**src/rtl/sync_fifo_pkg.sv**
```systemverilog
// Shared constants, types and helpers for the parameterised synchronous FIFO.
package sync_fifo_pkg;

  localparam int DEF_WIDTH  = 8;
  localparam int DEF_DEPTH  = 32;
  localparam int DEF_MARGIN = 2;

  typedef enum logic {
    STD  = 1'b0,
    FWFT = 1'b1
  } fifo_mode_e;

  // Occupancy counter width; wide enough to hold DEPTH itself.
  function automatic int cnt_w(input int depth);
    return $clog2(depth + 1);
  endfunction

endpackage

```
**src/rtl/sync_fifo_param_mem.sv**
```systemverilog
// Simple dual-port storage: synchronous write, asynchronous read by address.
module fifo_mem
  import sync_fifo_pkg::*;
#(
  parameter int WIDTH = DEF_WIDTH,
  parameter int DEPTH = DEF_DEPTH
) (
  input  logic                     clk,
  input  logic                     we,
  input  logic [$clog2(DEPTH)-1:0] waddr,
  input  logic [WIDTH-1:0]         wdata,
  input  logic [$clog2(DEPTH)-1:0] raddr,
  output logic [WIDTH-1:0]         rdata
);

  logic [WIDTH-1:0] mem [DEPTH];

  // Contents are deliberately never reset; pointers define what is valid.
  always_ff @(posedge clk) begin
    if (we) mem[waddr] <= wdata;
  end

  assign rdata = mem[raddr];

endmodule

```
**src/rtl/sync_fifo_param.sv**
```systemverilog
// Parameterised single-clock FIFO with threshold flags, overflow/underflow
// pulses and selectable registered or first-word-fall-through read.
module sync_fifo_param
  import sync_fifo_pkg::*;
#(
  parameter int WIDTH             = DEF_WIDTH,
  parameter int DEPTH             = DEF_DEPTH,
  parameter int NEAR_FULL_MARGIN  = DEF_MARGIN,
  parameter int NEAR_EMPTY_MARGIN = DEF_MARGIN,
  parameter int FWFT              = 0
) (
  input  logic                      clk,
  input  logic                      rst,
  input  logic                      wr_en,
  input  logic [WIDTH-1:0]          data_in,
  input  logic                      rd_en,
  output logic [WIDTH-1:0]          data_out,
  output logic                      valid,
  output logic [cnt_w(DEPTH)-1:0]   count,
  output logic                      full,
  output logic                      near_full,
  output logic                      empty,
  output logic                      near_empty,
  output logic                      overflow,
  output logic                      underflow
);

  localparam int AW = $clog2(DEPTH);
  localparam int CW = cnt_w(DEPTH);
  localparam bit IS_FWFT = (FWFT == int'(sync_fifo_pkg::FWFT));

  localparam logic [CW-1:0] FULL_CNT = CW'(DEPTH);
  localparam logic [CW-1:0] NF_TH    = CW'(DEPTH - NEAR_FULL_MARGIN);
  localparam logic [CW-1:0] NE_TH    = CW'(NEAR_EMPTY_MARGIN);

  logic [AW-1:0]    wr_ptr, rd_ptr;
  logic             rd_acc, wr_acc;
  logic [WIDTH-1:0] rdata;

  assign full       = (count == FULL_CNT);
  assign near_full  = (count >= NF_TH);
  assign empty      = (count == '0);
  assign near_empty = (count <= NE_TH);

  // A read frees a slot in the same cycle, so a full FIFO may still accept a write.
  assign rd_acc = rd_en & ~empty;
  assign wr_acc = wr_en & (~full | rd_acc);

  fifo_mem #(
    .WIDTH(WIDTH),
    .DEPTH(DEPTH)
  ) u_mem (
    .clk  (clk),
    .we   (wr_acc & ~rst),
    .waddr(wr_ptr),
    .wdata(data_in),
    .raddr(rd_ptr),
    .rdata(rdata)
  );

  always_ff @(posedge clk) begin
    if (rst) begin
      wr_ptr    <= '0;
      rd_ptr    <= '0;
      count     <= '0;
      overflow  <= 1'b0;
      underflow <= 1'b0;
    end else begin
      if (wr_acc) wr_ptr <= wr_ptr + AW'(1);
      if (rd_acc) rd_ptr <= rd_ptr + AW'(1);
      case ({wr_acc, rd_acc})
        2'b10:   count <= count + CW'(1);
        2'b01:   count <= count - CW'(1);
        default: count <= count;
      endcase
      overflow  <= wr_en & ~wr_acc;
      underflow <= rd_en & ~rd_acc;
    end
  end

  generate
    if (IS_FWFT) begin : g_fwft
      assign data_out = rdata;
      assign valid    = ~empty;
    end else begin : g_std
      always_ff @(posedge clk) begin
        if (rst) begin
          data_out <= '0;
          valid    <= 1'b0;
        end else if (rd_acc) begin
          data_out <= rdata;
          valid    <= 1'b1;
        end else begin
          valid <= 1'b0;
        end
      end
    end
  endgenerate

endmodule

```
**config.mk**
```make
export PLATFORM = asap7
export DESIGN_NAME = sync_fifo_param
export DESIGN_NICKNAME = d
export VERILOG_FILES = /design/src/rtl/sync_fifo_pkg.sv /design/src/rtl/sync_fifo_param_mem.sv /design/src/rtl/sync_fifo_param.sv
export SDC_FILE = /design/constraint.sdc
export NUM_CORES = 1
export LEC_CHECK = 0
export BUFFER_PORTS_ARGS = -buffer_cell BUFx2_ASAP7_75t_R
export CAP_MARGIN = 20
export CELL_PAD_IN_SITES_DETAIL_PLACEMENT = 1
export CELL_PAD_IN_SITES_GLOBAL_PLACEMENT = 2
export CORE_AREA = 1 1 23.7 23.9
export CORNER = TC
export CTS_CLUSTER_DIAMETER = 30
export DETAILED_ROUTE_END_ITERATION = 10
export DIE_AREA = 0 0 24.7 24.9
export HOLD_SLACK_MARGIN = 5.0
export PLACE_DENSITY_LB_ADDON = 0.3
export SLEW_MARGIN = 30
export SYNTH_ARGS = -nofsm -noshare
export SYNTH_HDL_FRONTEND = slang
export SYNTH_SLANG_ARGS = --single-unit
```
**constraint.sdc**
```tcl
# times in ps, capacitances in fF
create_clock -name clk -period 350 [get_ports clk]
set_input_delay 52.5 -clock clk [delete_from_list [all_inputs] [get_ports clk]]
set_output_delay 52.5 -clock clk [all_outputs]
set_load 0.5 [all_outputs]
```
==> flow_summary_export.csv, run 1 <==
group,metric,value,unit
synthesis,ys_async_sr_fraction,0,
final_layout,fillCellCount,3041,
clock_network,cts.clk_slew.worst_paths,16,ps
synthesis,synth_top_area_share,0.429,
detailed_routing,drtIter0Drc,268,
critical_path,path_cells,"BUFx6f -> BUFx3 -> NAND2x1 -> OA211x2 -> AO21x1 -> OR4x1 -> AND4x1 -> OA211x2",
timing,setup_viol,0,
timing,finClkSkew,9.58,ps
detailed_routing,via_count,12800,
synthesis,ys_warn_count,1,
clock_network,clock_sinks,283,
timing,setup_tns,0,ps
critical_path,crit_path_frequent_cell,"OA211x2",
clock_network,clk_path_buf_depth,3,
outcome,status,"finished, final reports clean",
synthesis,yosysTopAreaCell,"DFFHQNx1",
synthesis,synth_top_flop_cell,"DFFHQNx1",
detailed_routing,wl_m3,2.16,mm
detailed_routing,wl_m2,2.03,mm
clock_network,cts_root_buffer,"BUFx8",
detailed_routing,routed_wl,4.50,mm
placement,place_hpwl,2.95,mm
final_layout,final_util,0.394,
clock_network,cts_made_buffers,18,
clock_network,postCtsSetupRepairBufs,0,
synthesis,synth_fp_nets,1519,
synthesis,synth_cell_types,34,
floorplanning,dieArea,615,um2
clock_network,cts_resized,0,
grt,grt_pass1_wl,6.66,mm
critical_path,reg2reg_slack,23,ps
synthesis,ys_ff_latch,283,
critical_path,critPathCaptureType,"register",
timing,maxSlewViolCount,0,
power,power_density,12200,mW/mm2
timing,hold_viol_final,0,
critical_path,critical_path_required,429,ps
placement,place_inst,1634,
power,p_leak,198,nW
timing,worst_slew_pin_slew,161,ps
final_layout,layout-drive-gt1-share,0.232,
critical_path,path_max_fanout,23,
timing,fin_ws,23.4,ps
floorplanning,die_x,24.7,um
timing,post-route-period-util,0.933,
detailed_routing,topRoutingLayerUsed,"M5",
timing,rsz0062_at_grt,"false",
grt,track_usage,0.0868,
clock_network,cts_tree,"built",
final_layout,final_cells,1670,
final_layout,layout.nets,1503,
clock_network,h-tree-depth,1,
power,ir_drop,0.00346,V
placement,gp_congestion,0.548,
final_layout,antenna-diode-count,0,
placement,numPortBuffers,32,
timing,fmax,3.06,GHz
critical_path,critPathLaunchType,"register",
grt,grt_max_degree,42,
floorplanning,die_h,24.9,um
final_layout,stdcell_area,202,um2
critical_path,cpPeakStageDelay,72,ps
placement,dpl_worst_slack,24.7,ps
floorplanning,initial_core_util,0.375,
critical_path,cp_slowest_cell,"DFFHQNx3",
synthesis,ys_top_cells_by_area,"DFFHQNx1 43%, AO21x1 11%, NAND2x1 9.4%",
timing,relSlewSlack,0.498,
timing,worst_hold_slack,11.5,ps
critical_path,crit_type,"reg -> reg",
timing,timing.final.crit_period,327,ps
detailed_routing,drc_errors,0,
detailed_routing,routedWlPerCell,2.69,um
floorplanning,num_rows,84,
final_layout,syn_to_final_growth,4.97,%
placement,dpl_cell_area,194,um2
hold_path,hp-class,"in -> reg",
power,fin_total_pwr,2.46,mW
detailed_routing,m4_length,238,um
grt,grt_pass1_vias,11500,
clock_network,insertion_delay,89,ps
floorplanning,ios,33,
synthesis,netlist_area,192,um2
detailed_routing,viasPerCell,7.65,
synthesis,synth_cells,1506,
detailed_routing,drtAntennaViolNets,0,
synthesis,ys_seq_area_frac,0.429,
detailed_routing,detail_route.first_pass.iterations,4,
critical_path,crit_arrival,406,ps
floorplanning,core_area,513,um2
synthesis,synth_area_per_cell,0.128,um2
grt,grt-ovfl-total,0,
job,max-cap-violations,0,
metal layers:
metal	track usage	vias up
M5	0.0116	0
M2	0.221	7304
M1	-	4990
M6	0	0
M7	0	-
M3	0.176	425
M4	0.0120	61
Yosys cell counts, types with 2 or more instances:
| cell type | number |
|---|---|
| OA211x2 | 83 |
| OR4x1 | 27 |
| BUFx3 | 20 |
| AND4x1 | 12 |
| NAND2x1 | 206 |
| DFFHQNx1 | 283 |
| OR2x2 | 2 |
| OA21x2 | 74 |
| INVx1 | 125 |
| AND2x4 | 19 |
| BUFx6f | 5 |
| AOI21x1 | 2 |
| AO21x1 | 246 |
| BUFx12f | 5 |
| AND2x2 | 16 |
| NAND2x2 | 3 |
| OR5x1 | 8 |
| AO32x1 | 11 |
| XNOR2x2 | 10 |
| AO21x2 | 6 |
| BUFx2 | 86 |
| NOR2x1 | 186 |
| AND4x2 | 2 |
| AND3x1 | 42 |
| AO33x2 | 13 |
| OR3x1 | 5 |
| BUFx4f | 2 |
timing repair:
item                                    4_1_cts  5_1_grt
hold endpoints to repair                      2        0
hold buffers                                  4        0
endpoints found under the setup margin        0        0
placed cells by master (no fill, tap or decap), types with 2 or more instances in the layout:
cell type  count
AND4x2         2
NOR2x1       186
AND3x1        42
AO21x1       246
INVx1        124
AO33x2        13
BUFx10         3
NAND2x2        3
BUFx6f        14
AND2x2        16
NAND2x1      206
AND2x4        19
OR2x2          2
XNOR2x2       10
BUFx8          3
BUFx3         31
OA21x2        74
BUFx16f       16
AOI21x1        2
BUFx4f         4
AO21x2         6
AND4x1        12
OR3x1          5
INVx3          4
DFFHQNx1     282
AO32x1        11
OA211x2       83
BUFx2         39
OR4x1         27
OR5x1          8
logic make-up after synthesis:
| family | share of synthesized area |
|---|---|
| and+or+nand+nor | 0.257 |
| AOI/OAI and AO/OA | 0.223 |
| DFF | 0.429 |
| buffers and inverters | 0.0819 |
| xor gates and xnor gates | 0.00834 |
| adders and majority gates | 0.00106 |
critical path, delay by kind of cell (launching register included):
family | cells | cell delay [ps]
AOI/OAI and AO/OA | 3 | 96
buffers and inverters | 2 | 67
DFF | 1 | 72
and+or+nand+nor | 3 | 81
final cells by class:
class	count	area, um2	area share
clock buffers	28	6.75	0.0334
well taps	168	4.90	0.0243
inverters	125	5.50	0.0272
flip-flops and latches	283	82.6	0.409
multi-input cells	980	94.1	0.466
repair buffers	82	7.58	0.0375
clock inverters	4	0.569	0.00282
sequential cells by signal, indices dropped and copies added (netlist names):
register / count
count: 6
data_out: 8
overflow: 1
rd_ptr: 5
u_mem.mem: 256
underflow: 1
valid: 1
wr_ptr: 5
path summary, 6_finish.rpt:
path / startpoint / to / depth (start not counted)
setup / recovery: rd_ptr[0]$_SDFFE_PP0P_ / data_out[2]$_SDFFE_PP0P_ / 8
hold / removal: wr_en / wr_ptr[0]$_SDFFE_PP0P_ / 3
setup reg to reg: rd_ptr[0]$_SDFFE_PP0P_ / data_out[2]$_SDFFE_PP0P_ / 8
hold reg to reg: u_mem.mem[10][6]$_DFFE_PP_ / u_mem.mem[10][6]$_DFFE_PP_ / 2
power breakdown:
part	leakage [nW]	switching [mW]	internal, mW
combinational	126	0.330	0.262
sequential	61.3	0.0457	1.06
clock	10.8	0.354	0.402
(Power assumes the default switching activity.)
==> run 2: changes to the inputs <==
--- a/config.mk
+++ b/config.mk
@@ -5,15 +5,15 @@
 export SDC_FILE = /design/constraint.sdc
 export NUM_CORES = 1
 export LEC_CHECK = 0
-export BUFFER_PORTS_ARGS = -buffer_cell BUFx2_ASAP7_75t_R
 export CAP_MARGIN = 20
 export CELL_PAD_IN_SITES_DETAIL_PLACEMENT = 1
 export CELL_PAD_IN_SITES_GLOBAL_PLACEMENT = 2
-export CORE_AREA = 1 1 23.7 23.9
+export CORE_AREA = 1 1 23.4 23.6
 export CORNER = TC
 export CTS_CLUSTER_DIAMETER = 30
 export DETAILED_ROUTE_END_ITERATION = 10
-export DIE_AREA = 0 0 24.7 24.9
+export DIE_AREA = 0 0 24.4 24.6
+export DONT_BUFFER_PORTS = 1
 export HOLD_SLACK_MARGIN = 5.0
 export PLACE_DENSITY_LB_ADDON = 0.3
 export SLEW_MARGIN = 30
==> constraint.sdc (replaced) <==
# times in ps, capacitances in fF
create_clock -name clk -period 260 [get_ports clk]
set_input_delay 39 -clock clk [delete_from_list [all_inputs] [get_ports clk]]
set_output_delay 39 -clock clk [all_outputs]
set_load 0.5 [all_outputs]
==> run 2 against run 1 <==
  * The flow now finishes with violations (negative setup slack)
  * Sequential power grew 36%
  * Register-to-register slack got worse by 82 ps
  * Critical path depth unchanged
  * Die area decreased by 2.4%
  * Largest cell class unchanged
  * Largest power group unchanged
==> flow_summary_export.csv, run 2 (same netlist as run 1, synthesis figures left out) <==
group,metric,value,unit
power,fin_total_pwr,3.53,mW
floorplanning,num_rows,83,
outcome,violations,"negative setup slack",
hold_path,hold_start,"rd_en",
clock_network,clk_path_buf_depth,3,
power,swShare,0.297,
final_layout,final_common_cell,"DFFHQNx1",
detailed_routing,drc_errors,0,
clock_network,h-tree-depth,1,
timing,maxSlewViolCount,0,
critical_path,critical_path_required,338,ps
detailed_routing,routedWlPerCell,2.75,um
detailed_routing,wl_m2,2.08,mm
final_layout,stdcell_area,224,um2
critical_path,path_max_fanout,7,
final_layout,syn_to_final_growth,16.2,%
critical_path,critPathLaunchType,"register",
critical_path,critPathCaptureType,"register",
power,power_density,15800,mW/mm2
critical_path,r2r_cells,8,
timing,finClkSkew,7.86,ps
critical_path,crit_arrival,397,ps
clock_network,cts_tree,"built",
final_layout,antenna-diode-count,0,
final_layout,layout-drive-gt1-share,0.332,
timing,setup_tns,-10767,ps
hold_path,hold_depth,3,
detailed_routing,drtAntennaViolNets,0,
clock_network,cts_root_buffer,"BUFx8",
power,seqPwrFrac,0.427,
grt,busiest_layer,"M2",
power,ir_drop,0.00534,V
floorplanning,die_x,24.4,um
power,clkPwrFrac,0.300,
detailed_routing,viasPerCell,7.72,
final_layout,layout_common_cells,"282 x DFFHQNx1, 245 x AO21x1, 192 x NAND2x1",
detailed_routing,detail_route.first_pass.iterations,3,
floorplanning,dieArea,600,um2
timing,rsz0062_at_grt,"true",
power,internal_power,2.48,mW
floorplanning,initial_core_util,0.384,
critical_path,crit_type,"reg -> reg",
timing,fmax,3.13,GHz
critical_path,cp-startpoint,"rd_ptr[0]$_SDFFE_PP0P_",
grt,grt_max_degree,33,
grt,grt_use_m4,0.0159,
final_layout,top_regs,"u_mem.mem x256, data_out x8, count x6",
job,max-cap-violations,0,
timing,hold_viol_final,0,
detailed_routing,via_count,13600,
power,combPwrFrac,0.273,
clock_network,insertion_delay,88,ps
final_layout,largest_register_ffs,256,
clock_network,cts.clk_slew.worst_paths,16,ps
grt,m2_usage,0.239,
final_layout,top_register,"u_mem.mem",
final_layout,final_util,0.446,
placement,gp_congestion,0.547,
critical_path,reg2reg_from,"rd_ptr[0]$_SDFFE_PP0P_",
placement,dpl_cell_area,198,um2
grt,grt_pass1_vias,12400,
timing,post-route-period-util,1.23,
detailed_routing,routed_wl,4.85,mm
placement,numPortBuffers,0,
grt,grt-ovfl-total,0,
placement,place_hpwl,2.94,mm
clock_network,clock_sinks,283,
timing,setup_viol,276,
timing,timing.final.crit_period,319,ps
final_layout,layout.nets,1598,
power,p_leak,244,nW
hold_path,hp-class,"in -> reg",
grt,track_usage,0.0961,
timing,fin_ws,-59.0,ps
power,netSwitchingPower,1.05,mW
timing,relSlewSlack,0.449,
timing,worst_slew_pin_slew,176,ps
grt,use_m3,0.198,
outcome,status,"complete, but fails checks",
clock_network,cts_made_buffers,18,
detailed_routing,wl_m3,2.41,mm
floorplanning,core_area,501,um2
detailed_routing,drtIter0Drc,310,
floorplanning,ios,33,
placement,dpl_worst_slack,-50.3,ps
floorplanning,die_h,24.6,um
grt,grt_pass1_wl,7.21,mm
detailed_routing,m4_length,306,um
==> run 2: cell type report <==
type | instances | area, um2
well taps | 166 | 4.84
flip-flops and latches | 283 | 82.6
clock inverters | 7 | 0.860
clock buffers | 25 | 6.85
inverters | 125 | 5.55
multi-input cells | 1005 | 103
repair buffers | 152 | 19.4
fillers | 3013 | 277
==> run 2: path summary, 6_finish.rpt <==
kind                                      to  slack, ps
setup / recovery    data_out[2]$_SDFFE_PP0P_        -59
hold reg to reg   u_mem.mem[10][1]$_DFFE_PP_         66
setup reg to reg    data_out[2]$_SDFFE_PP0P_        -59
hold / removal         count[2]$_SDFFE_PP0P_          7
==> run 2: power by group through the flow <==
stage	logic, mW	registers, mW	clock network (mW)
CTS	0.885	1.50	1.07
global route	1.01	1.51	1.11
finish	0.964	1.51	1.06
detailed placement	0.802	1.54	0
global placement	0.799	1.54	0
floorplan	0.763	1.53	0
==> run 2: metal layers <==
layer	up-vias	share of wire
M7	-	0
M6	0	0
M5	0	0.012
M4	48	0.063
M3	494	0.50
M2	7862	0.43
M1	5205	-
==> run 2: what timing repair did <==
| action | CTS | global route |
|---|---|---|
| endpoints found under the setup margin | 278 | 281 |
| hold buffers | 21 | 0 |
| gates cloned | 29 | 2 |
| gates resized for setup | 96 | 98 |
| setup buffers | 25 | 16 |
| endpoints found under the hold margin | 273 | 0 |
| pin swaps | 90 | 21 |
==> run 2: stage by stage <==
| step | hold WS [ps] | std cells |
|---|---|---|
| finish | 7.16 | 1763 |
| global route | 5.15 | 1763 |
| CTS | 5.39 | 1749 |
| detailed placement | 37.0 | 1645 |
| global placement | 36.9 | 1645 |
| floorplan | 36.3 | 1506 |
==> run 2: critical path, stage by stage (launching register included) <==
cell and delay, ps:
DFFHQNx3 87, INVx5 22, BUFx4f 27, BUFx6f 22
NAND2x1 9, AO33x2 42, OR4x1 46, AND4x1 21
OA211x2 30
==> run 3: changes to the inputs <==
--- a/config.mk
+++ b/config.mk
@@ -5,17 +5,19 @@
 export SDC_FILE = /design/constraint.sdc
 export NUM_CORES = 1
 export LEC_CHECK = 0
+export ABC_AREA = 1
 export CAP_MARGIN = 20
 export CELL_PAD_IN_SITES_DETAIL_PLACEMENT = 1
 export CELL_PAD_IN_SITES_GLOBAL_PLACEMENT = 2
-export CORE_AREA = 1 1 23.4 23.6
+export CORE_AREA = 1 1 24.3 24.5
 export CORNER = TC
 export CTS_CLUSTER_DIAMETER = 30
 export DETAILED_ROUTE_END_ITERATION = 10
-export DIE_AREA = 0 0 24.4 24.6
+export DIE_AREA = 0 0 25.3 25.5
 export DONT_BUFFER_PORTS = 1
 export HOLD_SLACK_MARGIN = 5.0
 export PLACE_DENSITY_LB_ADDON = 0.3
+export SETUP_SLACK_MARGIN = 40.0
 export SLEW_MARGIN = 30
 export SYNTH_ARGS = -nofsm -noshare
 export SYNTH_HDL_FRONTEND = slang
==> run 3 against run 2 <==
  * Sequential power rose by 4%
  * Maximum frequency increased by 1.6%
  * Combinational power rose by 54%
  * Worst hold slack lost 46 ps
  * Cell count increased by 0.79%
  * The flow finishes with violations (negative hold slack, negative setup slack)
  * Worst setup slack improved by 4.9 ps
  * Critical path type unchanged
  * Sequential cell count did not move
==> flow_summary_export.csv, run 3 <==
group,metric,value,unit
timing,rsz0062_at_grt,"true",
synthesis,yosysMostFrequentCell,"AO21x1",
final_layout,layout-drive-gt1-share,0.270,
grt,track_usage,0.0994,
detailed_routing,routedWlPerCell,3.09,um
detailed_routing,drtIter0Drc,282,
synthesis,ys_async_sr_fraction,0,
power,ir_drop,0.00691,V
detailed_routing,routed_wl,5.49,mm
power,internal_power,2.75,mW
grt,grt-ovfl-total,0,
critical_path,r2r-end,"u_mem.mem[11][2]$_DFFE_PP_",
timing,fmax,3.18,GHz
floorplanning,core_area,540,um2
critical_path,critical_path_required,330,ps
timing,setup_viol,280,
final_layout,final_common_cell,"AO21x1",
clock_network,cts_tree,"built",
synthesis,synth_fp_nets,1552,
timing,setup_tns,-11989,ps
timing,relSlewSlack,0.604,
clock_network,cts.clk_slew.worst_paths,17,ps
timing,fin_ws,-54.1,ps
detailed_routing,via_count,14200,
power,seqPwrFrac,0.391,
clock_network,clk_path_buf_depth,3,
critical_path,path_max_fanout,8,
power,power_density,17000,mW/mm2
clock_network,cts_root_buffer,"BUFx8",
power,netSwitchingPower,1.27,mW
final_layout,syn_to_final_growth,13.4,%
power,swShare,0.317,
final_layout,top_register,"u_mem.mem",
synthesis,synth_top_flop_cell,"DFFHQNx1",
detailed_routing,drtAntennaViolNets,0,
hold_path,holdPathEnd,"u_mem.mem[28][0]$_DFFE_PP_",
floorplanning,die_h,25.5,um
synthesis,yosysTopAreaCell,"DFFHQNx1",
synthesis,netlist_area,208,um2
critical_path,reg2reg_slack,-54,ps
placement,gp_congestion,0.569,
hold_path,hold_start,"data_in[0]",
clock_network,h-tree-depth,1,
synthesis,synth_cell_types,31,
synthesis,ys_top_cells_by_area,"DFFHQNx1 40%, AO21x1 14%, NAND3x1 9.3%",
critical_path,crit_arrival,384,ps
clock_network,insertion_delay,88,ps
detailed_routing,detail_route.first_pass.iterations,5,
final_layout,largest_register_ffs,256,
synthesis,synth_cells,1539,
floorplanning,ios,33,
timing,post-route-period-util,1.21,
grt,grt_pass1_vias,12800,
clock_network,cts_made_buffers,17,
floorplanning,die_x,25.3,um
synthesis,ys_seq_area_frac,0.396,
outcome,violations,"negative hold slack, negative setup slack",
synthesis,ys_warn_count,1,
timing,worst_slew_pin_slew,127,ps
placement,place_hpwl,3.28,mm
critical_path,crit_type,"reg -> reg",
final_layout,stdcell_area,236,um2
final_layout,top_regs,"u_mem.mem x256, data_out x8, count x6",
hold_path,hold_depth,1,
critical_path,r2r_cells,10,
final_layout,antenna-diode-count,0,
placement,place_inst,1677,
detailed_routing,drc_errors,0,
timing,timing.final.crit_period,314,ps
final_layout,final_cells,1777,
synthesis,synth_area_per_cell,0.135,um2
synthesis,synth_top_area_share,0.396,
grt,grt_max_degree,33,
critical_path,reg2reg_from,"count[4]$_SDFFE_PP0P_",
final_layout,layout_common_cells,"340 x AO21x1, 280 x DFFHQNx1, 164 x OAI21x1",
timing,finClkSkew,7.46,ps
job,max-cap-violations,0,
power,combPwrFrac,0.367,
critical_path,critPathCaptureType,"register",
timing,maxSlewViolCount,0,
clock_network,clock_sinks,283,
timing,hold_viol_final,128,
final_layout,layout.nets,1612,
final_layout,final_util,0.437,
synthesis,synth_top_cells_by_count,"341 x AO21x1, 283 x DFFHQNx1, 164 x OAI21x1, 158 x NOR2x1",
critical_path,critPathLaunchType,"register",
floorplanning,num_rows,86,
floorplanning,initial_core_util,0.385,
timing,worst_hold_slack,-38.8,ps
placement,numPortBuffers,0,
detailed_routing,viasPerCell,7.96,
power,clkPwrFrac,0.241,
grt,grt_pass1_wl,7.92,mm
power,p_leak,246,nW
hold_path,hp-class,"in -> reg",
outcome,status,"complete, but fails checks",
synthesis,ys_ff_latch,283,
floorplanning,dieArea,645,um2
placement,dpl_cell_area,215,um2
==> run 3: changes by cell type after synthesis, sizes merged, moves of 20 or more <==
| cell | previous run | this run |
|---|---|---|
| AOI21 | 2 | 30 |
| OAI22 | 0 | 36 |
| OR4 | 27 | 2 |
| OA211 | 83 | 0 |
| AND3 | 43 | 18 |
| AO21 | 252 | 357 |
| AND2 | 36 | 121 |
| BUF | 118 | 138 |
| OAI21 | 0 | 164 |
| INV | 125 | 47 |
| NAND3 | 2 | 121 |
| NAND2 | 209 | 35 |
| OA21 | 74 | 8 |
==> run 3: power groups by stage <==
stage	logic, mW	registers, mW	clock network [mW]
finish	1.48	1.57	0.970
global route	1.53	1.58	1.01
CTS	1.41	1.57	0.979
detailed placement	1.19	1.61	0
global placement	1.19	1.61	0
floorplan	1.02	1.61	0
==> run 3: layer usage <==
layer	vias up	routed length, um	track usage
M7	-	0	0
M4	75	265	0.0137
M6	0	0	0
M1	5345	-	-
M5	0	107	0.0122
M2	8189	2450	0.254
M3	544	2660	0.201
==> run 3: repair_timing <==
action,4_1_cts,5_1_grt
setup buffers,22,4
endpoints found under the setup margin,291,291
hold buffers,9,8
cloned,28,4
endpoints found under the hold margin,277,256
resized for setup,115,44
pin swaps,44,28
==> run 3: through the flow <==
stage / setup slack [ps] / power, mW
finish: -54.1 / 4.02
global route: -60.6 / 4.12
CTS: -54.2 / 3.96
detailed placement: -56.9 / 2.81
global placement: -54.5 / 2.80
floorplan: -97.3 / 2.62
==> run 3: layout make-up <==
cell class | instances | area (um2)
Timing Repair inverter | 1 | 0.321
Fill cell | 3109 | 304
Tap cell | 172 | 5.02
Inverter | 47 | 2.42
Clock inverter | 1 | 0.117
Clock buffer | 24 | 6.33
Multi-Input combinational cell | 1078 | 117
Timing Repair Buffer | 171 | 22.6
Sequential cell | 283 | 82.6
==> run 3: how the worst max path moves through the flow <==
stage / start / to / slack (ps) / depth (start not counted)
3_5_place_dp: count[4]$_SDFFE_PP0P_ / u_mem.mem[14][6]$_DFFE_PP_ / -57 / 9
2_1_floorplan: count[1]$_SDFFE_PP0P_ / u_mem.mem[12][5]$_DFFE_PP_ / -97 / 9
4_1_cts: count[4]$_SDFFE_PP0P_ / u_mem.mem[25][4]$_DFFE_PP_ / -54 / 10
6_report: count[4]$_SDFFE_PP0P_ / u_mem.mem[11][2]$_DFFE_PP_ / -54 / 10
3_3_place_gp: count[4]$_SDFFE_PP0P_ / u_mem.mem[14][6]$_DFFE_PP_ / -55 / 9
5_1_grt: count[4]$_SDFFE_PP0P_ / u_mem.mem[11][2]$_DFFE_PP_ / -61 / 10
==> run 3: kinds of logic (layout without fill, tap and decap cells) <==
kind of cell               count (synthesis)  after routing  share of synthesized area
buffers and inverters                    185            244                     0.0660
AOI/OAI and AO/OA                        596            596                      0.290
and+or+nand+nor                          470            477                      0.244
adders and majority gates                  1              1                   0.000980
xor gates and xnor gates                   4              4                    0.00308
DFF                                      283            283                      0.396
==> run 3: critical path, cell delays in order (launching register included) <==
cell and delay [ps]:
DFFHQNx2 64, INVx4 9, OR4x1 44, OAI21x1 24, NOR2x2 24, NAND2x2 21, BUFx6f 26, NOR2x2 16
BUFx6f 29, NOR2x1 13, AO21x1 17
